## src/rtl/alu_share_arbiter_pkg.sv

```systemverilog
// rtl/alu_share_arbiter_pkg.sv - shared state encoding and slice helpers for alu_share_arbiter
package alu_share_arbiter_pkg;

  typedef enum logic [1:0] {
    IDLE = 2'd0,
    EXEC = 2'd1,
    RESP = 2'd2
  } state_t;

  localparam int MAX_REQ = 8;

  // Bit offset of requester k's slice in a packed per-requester bus of width w.
  function automatic int slice_off(input int k, input int w);
    return k * w;
  endfunction

endpackage

```

## src/rtl/alu_share_arbiter_rr_pick.sv

```systemverilog
// rtl/alu_share_arbiter_rr_pick.sv - combinational round-robin selector
module alu_share_arbiter_rr_pick #(
  parameter int N_REQ = 2,
  parameter int IDX_W = 1
) (
  input  logic [N_REQ-1:0] req,
  input  logic [IDX_W-1:0] last,
  output logic [N_REQ-1:0] pick,
  output logic [IDX_W-1:0] idx,
  output logic             any
);

  logic [IDX_W:0]   sum;
  logic [IDX_W-1:0] k;

  // Scan last+1, last+2, ... modulo N_REQ; the first asserted request wins.
  always_comb begin
    pick = '0;
    idx  = '0;
    any  = 1'b0;
    sum  = '0;
    k    = '0;
    for (int off = 1; off <= N_REQ; off++) begin
      sum = {1'b0, last} + (IDX_W+1)'(off);
      if (sum >= (IDX_W+1)'(N_REQ)) begin
        sum = sum - (IDX_W+1)'(N_REQ);
      end
      k = sum[IDX_W-1:0];
      if (!any && req[k]) begin
        pick[k] = 1'b1;
        idx     = k;
        any     = 1'b1;
      end
    end
  end

endmodule

```

## src/rtl/alu_share_arbiter.sv

```systemverilog
// rtl/alu_share_arbiter.sv - round-robin sharing of one external function unit between requesters
module alu_share_arbiter
  import alu_share_arbiter_pkg::*;
#(
  parameter int N_REQ   = 2,
  parameter int DATA_W  = 2,
  parameter int INSTR_W = 2,
  parameter int ID_W    = 3
) (
  input  logic                       clk,
  input  logic                       rst,
  input  logic [N_REQ-1:0]           req,
  input  logic [N_REQ*DATA_W-1:0]    a_in,
  input  logic [N_REQ*DATA_W-1:0]    b_in,
  input  logic [N_REQ*INSTR_W-1:0]   i_in,
  output logic [N_REQ-1:0]           grant,
  output logic [DATA_W-1:0]          alu_a,
  output logic [DATA_W-1:0]          alu_b,
  output logic [INSTR_W-1:0]         alu_i,
  input  logic [DATA_W-1:0]          alu_f,
  output logic                       res_valid,
  output logic [DATA_W-1:0]          res_data,
  output logic [ID_W-1:0]            res_id,
  input  logic                       res_ready,
  output logic                       busy
);

  localparam int IDX_W = $clog2(N_REQ);

  state_t             state;
  logic [IDX_W-1:0]   last;
  logic [IDX_W-1:0]   win;
  logic [N_REQ-1:0]   pick;
  logic [IDX_W-1:0]   pick_idx;
  logic               pick_any;
  logic [DATA_W-1:0]  sel_a;
  logic [DATA_W-1:0]  sel_b;
  logic [INSTR_W-1:0] sel_i;

  alu_share_arbiter_rr_pick #(
    .N_REQ (N_REQ),
    .IDX_W (IDX_W)
  ) u_rr_pick (
    .req  (req),
    .last (last),
    .pick (pick),
    .idx  (pick_idx),
    .any  (pick_any)
  );

  // Operand mux driven by the one-hot pick so the slice bases stay constant.
  always_comb begin
    sel_a = '0;
    sel_b = '0;
    sel_i = '0;
    for (int k = 0; k < N_REQ; k++) begin
      if (pick[k]) begin
        sel_a = a_in[slice_off(k, DATA_W) +: DATA_W];
        sel_b = b_in[slice_off(k, DATA_W) +: DATA_W];
        sel_i = i_in[slice_off(k, INSTR_W) +: INSTR_W];
      end
    end
  end

  always_ff @(posedge clk or posedge rst) begin
    if (rst) begin
      state     <= IDLE;
      grant     <= '0;
      alu_a     <= '0;
      alu_b     <= '0;
      alu_i     <= '0;
      res_valid <= 1'b0;
      res_data  <= '0;
      res_id    <= '0;
      busy      <= 1'b0;
      last      <= IDX_W'(N_REQ - 1);
      win       <= '0;
    end else begin
      case (state)
        IDLE: begin
          if (pick_any) begin
            alu_a <= sel_a;
            alu_b <= sel_b;
            alu_i <= sel_i;
            grant <= pick;
            win   <= pick_idx;
            busy  <= 1'b1;
            state <= EXEC;
          end
        end
        // alu_* have been stable for a full cycle, so alu_f has settled.
        EXEC: begin
          res_data  <= alu_f;
          res_id    <= ID_W'(win);
          res_valid <= 1'b1;
          grant     <= '0;
          state     <= RESP;
        end
        RESP: begin
          if (res_ready) begin
            res_valid <= 1'b0;
            last      <= win;
            busy      <= 1'b0;
            state     <= IDLE;
          end
        end
        default: begin
          grant     <= '0;
          res_valid <= 1'b0;
          busy      <= 1'b0;
          state     <= IDLE;
        end
      endcase
    end
  end

endmodule

```

## config.mk

```make
export PLATFORM = ihp-sg13g2
export DESIGN_NAME = alu_share_arbiter
export DESIGN_NICKNAME = d
export VERILOG_FILES = /design/src/rtl/alu_share_arbiter_pkg.sv /design/src/rtl/alu_share_arbiter_rr_pick.sv /design/src/rtl/alu_share_arbiter.sv
export SDC_FILE = /design/constraint.sdc
export NUM_CORES = 1
export LEC_CHECK = 0
export BUFFER_PORTS_ARGS = -buffer_cell sg13g2_buf_2
export CAP_MARGIN = 5
export CORE_MARGIN = 20
export CORE_UTILIZATION = 25
export DETAILED_ROUTE_END_ITERATION = 6
export PLACE_DENSITY = 0.53
export RECOVER_POWER = 50
export SYNTH_ARGS = -nofsm -noshare
export SYNTH_HDL_FRONTEND = slang
export SYNTH_SLANG_ARGS = --single-unit
export TNS_END_PERCENT = 5
```

## constraint.sdc

```tcl
create_clock -name clk -period 0.9 [get_ports clk]
set_input_delay 0.135 -clock clk [delete_from_list [all_inputs] [get_ports clk]]
set_output_delay 0.135 -clock clk [all_outputs]
set_load 0.05 [all_outputs]
```

==> results of run 1 <==
cells in the mapped netlist:
master / instances / area, um2
a21oi_1: 2 / 18.1
a21oi_2: 1 / 14.5
a22oi_1: 1 / 10.8
buf_1: 2 / 14.5
buf_8: 1 / 23.6
dfrbpq_1: 17 / 833
inv_1: 6 / 32.7
mux2_1: 13 / 236
nand2_1: 4 / 29.0
nand2_2: 1 / 10.9
nand2b_1: 3 / 27.2
nand3_1: 4 / 36.3
nand4_1: 1 / 10.9
nor2_1: 4 / 29.0
nor2_2: 1 / 10.9
nor2b_1: 1 / 9.07
nor2b_2: 1 / 12.7
o21ai_1: 7 / 63.5
tielo: 1 / 7.26
final timing paths:
kind / slack, ns / cells after the start / to / start
min in group asynchronous: 0.26 / 2 / win$_DFFE_PP0P_ / rst
min reg2reg: 0.30 / 2 / res_id[0]$_DFFE_PP0P_ / res_id[0]$_DFFE_PP0P_
max: 0.03 / 5 / alu_i[0]$_DFFE_PP0P_ / state[1]$_DFFE_PP0P_
min: 0.11 / 2 / state[1]$_DFFE_PP0P_ / res_ready
max in group asynchronous: 0.35 / 3 / alu_b[0]$_DFFE_PP0P_ / rst
max reg2reg: 0.03 / 5 / alu_i[0]$_DFFE_PP0P_ / state[1]$_DFFE_PP0P_
state kept, by name, indices dropped and copies added, names as in the netlist:
register	count
alu_a	2
alu_b	2
alu_i	2
busy	1
grant	2
last	1
res_data	2
res_id	1
res_valid	1
state	2
win	1
worst reg2reg max path, delay by kind of cell (launching register included):
family                 cells  stage delay (ns)
and+or+nand+nor            2             0.19
buffers and inverters      1             0.10
muxes                      2             0.27
DFF                        1             0.19
where the power goes:
group | internal, mW | switching [mW]
Sequential | 1.52 | 0.116
Combinational | 0.566 | 0.835
Clock | 0.214 | 0.181
cells by family (layout without fill, tap and decap cells):
kind of cell | count (synthesis) | in the layout
simple gates | 20 | 20
mux | 13 | 13
flops | 17 | 17
buf+inv | 9 | 55
other cells | 1 | 2
compound gates | 11 | 11
final cells by class:
type	count	area (um2)
inverters	6	32.7
multi-input cells	44	519
repair buffers	41	365
clock inverters	3	16.3
clock buffers	5	72.6
tie cells	2	14.5
flip-flops and latches	17	835
fillers	363	3560
repair_timing:
action                                  4_1_cts  5_1_grt
setup buffers                                 1        0
gates resized for setup                       0        1
endpoints found under the setup margin        5        5
cloned                                        0        0
layer usage:
layer	global-route usage	wire length (um)
Metal2	0.0810	1720
Metal4	0	0
Metal3	0.0554	1350
Metal5	0	0
through the flow:
stage / setup WS (ns) / cells
floorplan: 0.00552 / 72
finish: 0.0343 / 118
global placement: 0.00511 / 109
detailed placement: -0.0375 / 109
global route: -0.0203 / 118
CTS: 0.0386 / 118
==> impl_metrics.yaml, run 1 <==
outcome:
  outcome: "complete, no violations"
global_routing:
  antenna_found_initial: 0
  grt_pass1_vias: 681
  grt_overflow: 0
  grt_pass1_wl_um: 4670
  track_usage: 0.0333
  grt_start_max_net_pins: 9
finish:
  drive_above_1_share: 0.331
  utilization: 0.343
  num_antenna_cells: 0
  design_area_mm2: 0.00185
  final_common_cell: "buf_2"
  layout_common_cells: "buf_2 (28), dfrbpq_1 (16), mux2_1 (13), buf_1 (12), inv_1 (9)"
  fin_nets: 136
  syn2layout_area_growth_pct: 29.7
detailed_routing:
  routed_wl_um: 3070
  drt_iter0_markers: 25
  wl_per_cell_um: 26.0
  vias: 613
  drcViolationCount: 0
  antenna_left: 0
  viasPerCell: 5.19
  drtPass1Iterations: 3
timing:
  skew_ns: 0.00399
  grt_setup_unrepaired: "yes"
  fin_hold_ws_ns: 0.114
  worst_pin_slew_ns: 0.225
  clock.fmax_ghz: 1.16
  fanout_violations: 0
  final_hold_viol_count: 0
  setup_tns_ns: 0
  period_share: 0.962
  slew_violations: 0
  maxSlewHeadroom: 0.910
  fin_crit_ns: 0.866
  final-setup-viol-count: 0
worst_setup_path:
  path_delay_family: "multiplexers"
  cp.arrival_ns: 0.93
  path_buf_inv: 1
  cp_common_cell: "mux2_1"
  endpoint_kind: "register"
  worst-endpoint-required_ns: 0.97
  worstPathCellList: "nor2_2, nor2b_2, buf_8, mux2_1, mux2_1"
  cp-start-kind: "register"
  max_stage_delay_ns: 0.19
  worst_path_max_delay_cell: "dfrbpq_1"
  path_class: "register to register"
  cp_max_fo: 8
synthesis:
  postSynthCellCount: 71
  avgSynthCellArea_um2: 20.1
  synth_area_mm2: 0.00143
  synth_compound_area_frac: 0.0748
  ys_types: 19
  seq_area_frac_synth: 0.583
  yosys.area_share.simple: 0.123
  synth_warnings: 1
  synth_xor_area_frac: 0
  synthMuxAreaShare: 0.165
  synth_comb_area_leader: "multiplexers"
  yosys_register_bits: 17
pwr:
  power_density_mw_per_mm2: 1850
  power_leakage_nw: 230
  finalPower_mw: 3.43
  ir_drop_mv: 4.42
clock_tree:
  cts-hold-fix-buffers: 0
  insertion_delay_ns: 0.18
  htree_levels: 2
  clock_path_buffers: 2
  clkSinkCount: 17
  clkTransAtPathRegs_ns: 0.04
  cts_tree: "done"
  cts_root_buffer: "buf_4"
  cts_buffers: 5
place:
  placed_area_mm2: 0.00175
  io_buffer_count: 31
  gp_congestion: 0.516
  dpl.hpwl_um: 2530
min_path:
  hold_path_class: "input port to register"
die:
  start_util: 0.264
  ios: 34
  well_tap_count: 0
  rows: 19
  die_x_um: 116
  die_area_mm2: 0.0134
  dieHeight_um: 116
  core_mm2: 0.00541
flow_run:
  cap_violations: 0
Power figures use the tool's default switching activity.
==> run 2, diff against run 1 <==
- CORE_MARGIN: 20 -> unset
- CTS_CLUSTER_DIAMETER: unset -> 40
- SKIP_LAST_GASP: unset -> 1
==> impl_metrics.yaml, run 2 (synthesis results as in run 1) <==
clock_tree:
  cts_root_buffer: "buf_4"
  insertion_delay_ns: 0.19
  clkSinkCount: 17
  cts_tree: "done"
  cts_buffers: 5
  clkTransAtPathRegs_ns: 0.04
  cts-hold-fix-buffers: 0
  htree_levels: 2
  clock_path_buffers: 2
place:
  placed_area_mm2: 0.00175
  dp_slack_ns: -0.0266
  io_buffer_count: 31
  gp_congestion: 0.487
  dpl.hpwl_um: 2440
pwr:
  swShare: 0.327
  p_clk_frac: 0.113
  p_sw_mw: 1.14
  power_density_mw_per_mm2: 1850
  power_leakage_nw: 225
  pwr-share-seq: 0.471
  ir_drop_mv: 7.99
  finalPower_mw: 3.49
  internal-power_mw: 2.35
  share_comb_of_total_power: 0.415
timing:
  fanout_violations: 0
  fin_hold_ws_ns: 0.129
  fin_crit_ns: 0.883
  period_share: 0.981
  maxSlewHeadroom: 0.912
  fin_ws_ns: 0.0167
  skew_ns: 0.00139
  clock.fmax_ghz: 1.13
  final_hold_viol_count: 0
  worst_pin_slew_ns: 0.221
  slew_violations: 0
  final-setup-viol-count: 0
  grt_setup_unrepaired: "yes"
global_routing:
  grt_pass1_vias: 679
  antenna_found_initial: 0
  track_usage: 0.0363
  grt_pass1_wl_um: 4610
  grt_start_max_net_pins: 9
  grt_overflow: 0
outcome:
  outcome: "complete, no violations"
worst_setup_path:
  endpoint_kind: "register"
  cp.arrival_ns: 0.96
  max_stage_delay_ns: 0.19
  worst-endpoint-required_ns: 0.97
  worst_path_max_delay_cell: "dfrbpq_2"
  cp_common_cell: "mux2_1"
  timing.rr.start: "state[1]$_DFFE_PP0P_"
  path_class: "register to register"
  worstPathCellList: "nor2_2, nor2b_2, buf_8, mux2_1, mux2_1"
  worstSetupStartpoint: "state[1]$_DFFE_PP0P_"
  path_delay_family: "multiplexers"
  path_buf_inv: 1
  cp-start-kind: "register"
  cp_max_fo: 4
die:
  ios: 34
  core_mm2: 0.00541
  rows: 19
  die_x_um: 111
  dieHeight_um: 111
  start_util: 0.264
  die_area_mm2: 0.0122
  well_tap_count: 0
detailed_routing:
  viasPerCell: 5.19
  drtPass1Iterations: 4
  wl_per_cell_um: 25.0
  drt_iter0_markers: 26
  drcViolationCount: 0
  antenna_left: 0
  routed_wl_um: 3000
  vias: 623
finish:
  design_area_mm2: 0.00189
  fin_nets: 138
  drive_above_1_share: 0.358
  seq_area_um2: 836
  syn2layout_area_growth_pct: 32.2
  final_common_cell: "buf_2"
  n_fill_cell: 379
  num_antenna_cells: 0
  multi_input_comb_area_um2: 519
  layout_common_cells: "buf_2 (30), dfrbpq_1 (15), mux2_1 (13), buf_1 (11), inv_1 (9)"
min_path:
  hold_path_class: "input port to register"
  hold_start: "res_ready"
flow_run:
  cap_violations: 0
[run 2: cell count changes in the layout (fill, tap and decap cells not counted)]
cell | before | now
dfrbpq_2 | 1 | 2
dfrbpq_1 | 16 | 15
buf_2 | 28 | 30
buf_8 | 1 | 2
buf_1 | 12 | 11
[run 2: power groups by stage]
stage          sequential (mW)  combinational [mW]  clock [mW]
5_1_grt                   1.68                1.57       0.433
6_report                  1.65                1.45       0.396
2_1_floorplan             2.09               0.568           0
4_1_cts                   1.64                1.44       0.406
3_3_place_gp              1.64                1.37           0
3_5_place_dp              1.65                1.37           0
[run 2: stage by stage]
stage               std cells   util  setup TNS, ns
floorplan                  72      -              0
global placement          109  0.323              0
detailed placement        109  0.323         -0.114
CTS                       119  0.345              0
global route              120  0.349         -0.189
finish                    120  0.349              0
[run 2: final cells by class]
type | count | share of cell area
flip-flops and latches | 17 | 0.442
inverters | 6 | 0.0173
repair buffers | 43 | 0.211
clock buffers | 5 | 0.0384
clock inverters | 3 | 0.00864
multi-input cells | 44 | 0.274
tie cells | 2 | 0.00768
[run 2: worst reg2reg max path: stages (launching register included)]
cell and delay (ns):
dfrbpq_2 0.19, nor2_2 0.06, nor2b_2 0.14, buf_8 0.10, mux2_1 0.16, mux2_1 0.11
[run 2: metal layers]
layer / wire length [um] / GRT usage
Metal4: 2 / 0
Metal3: 1310 / 0.0607
Metal5: 0 / 0
Metal2: 1690 / 0.0876
[run 2: worst paths after layout]
kind	endpoint	slack [ns]	depth (start not counted)
max in group asynchronous	grant[1]$_DFFE_PP0P_	0.35	3
setup / recovery	alu_b[0]$_DFFE_PP0P_	0.02	5
hold reg to reg	res_id[0]$_DFFE_PP0P_	0.29	2
hold / removal	state[1]$_DFFE_PP0P_	0.13	2
setup reg to reg	alu_b[0]$_DFFE_PP0P_	0.02	5
min in group asynchronous	alu_i[0]$_DFFE_PP0P_	0.30	2
[run 2: timing repair]
item,CTS,global route
setup endpoints to repair,6,9
resized for setup,0,4
pin swaps,0,1
setup buffers,2,1
endpoints found under the hold margin,0,0
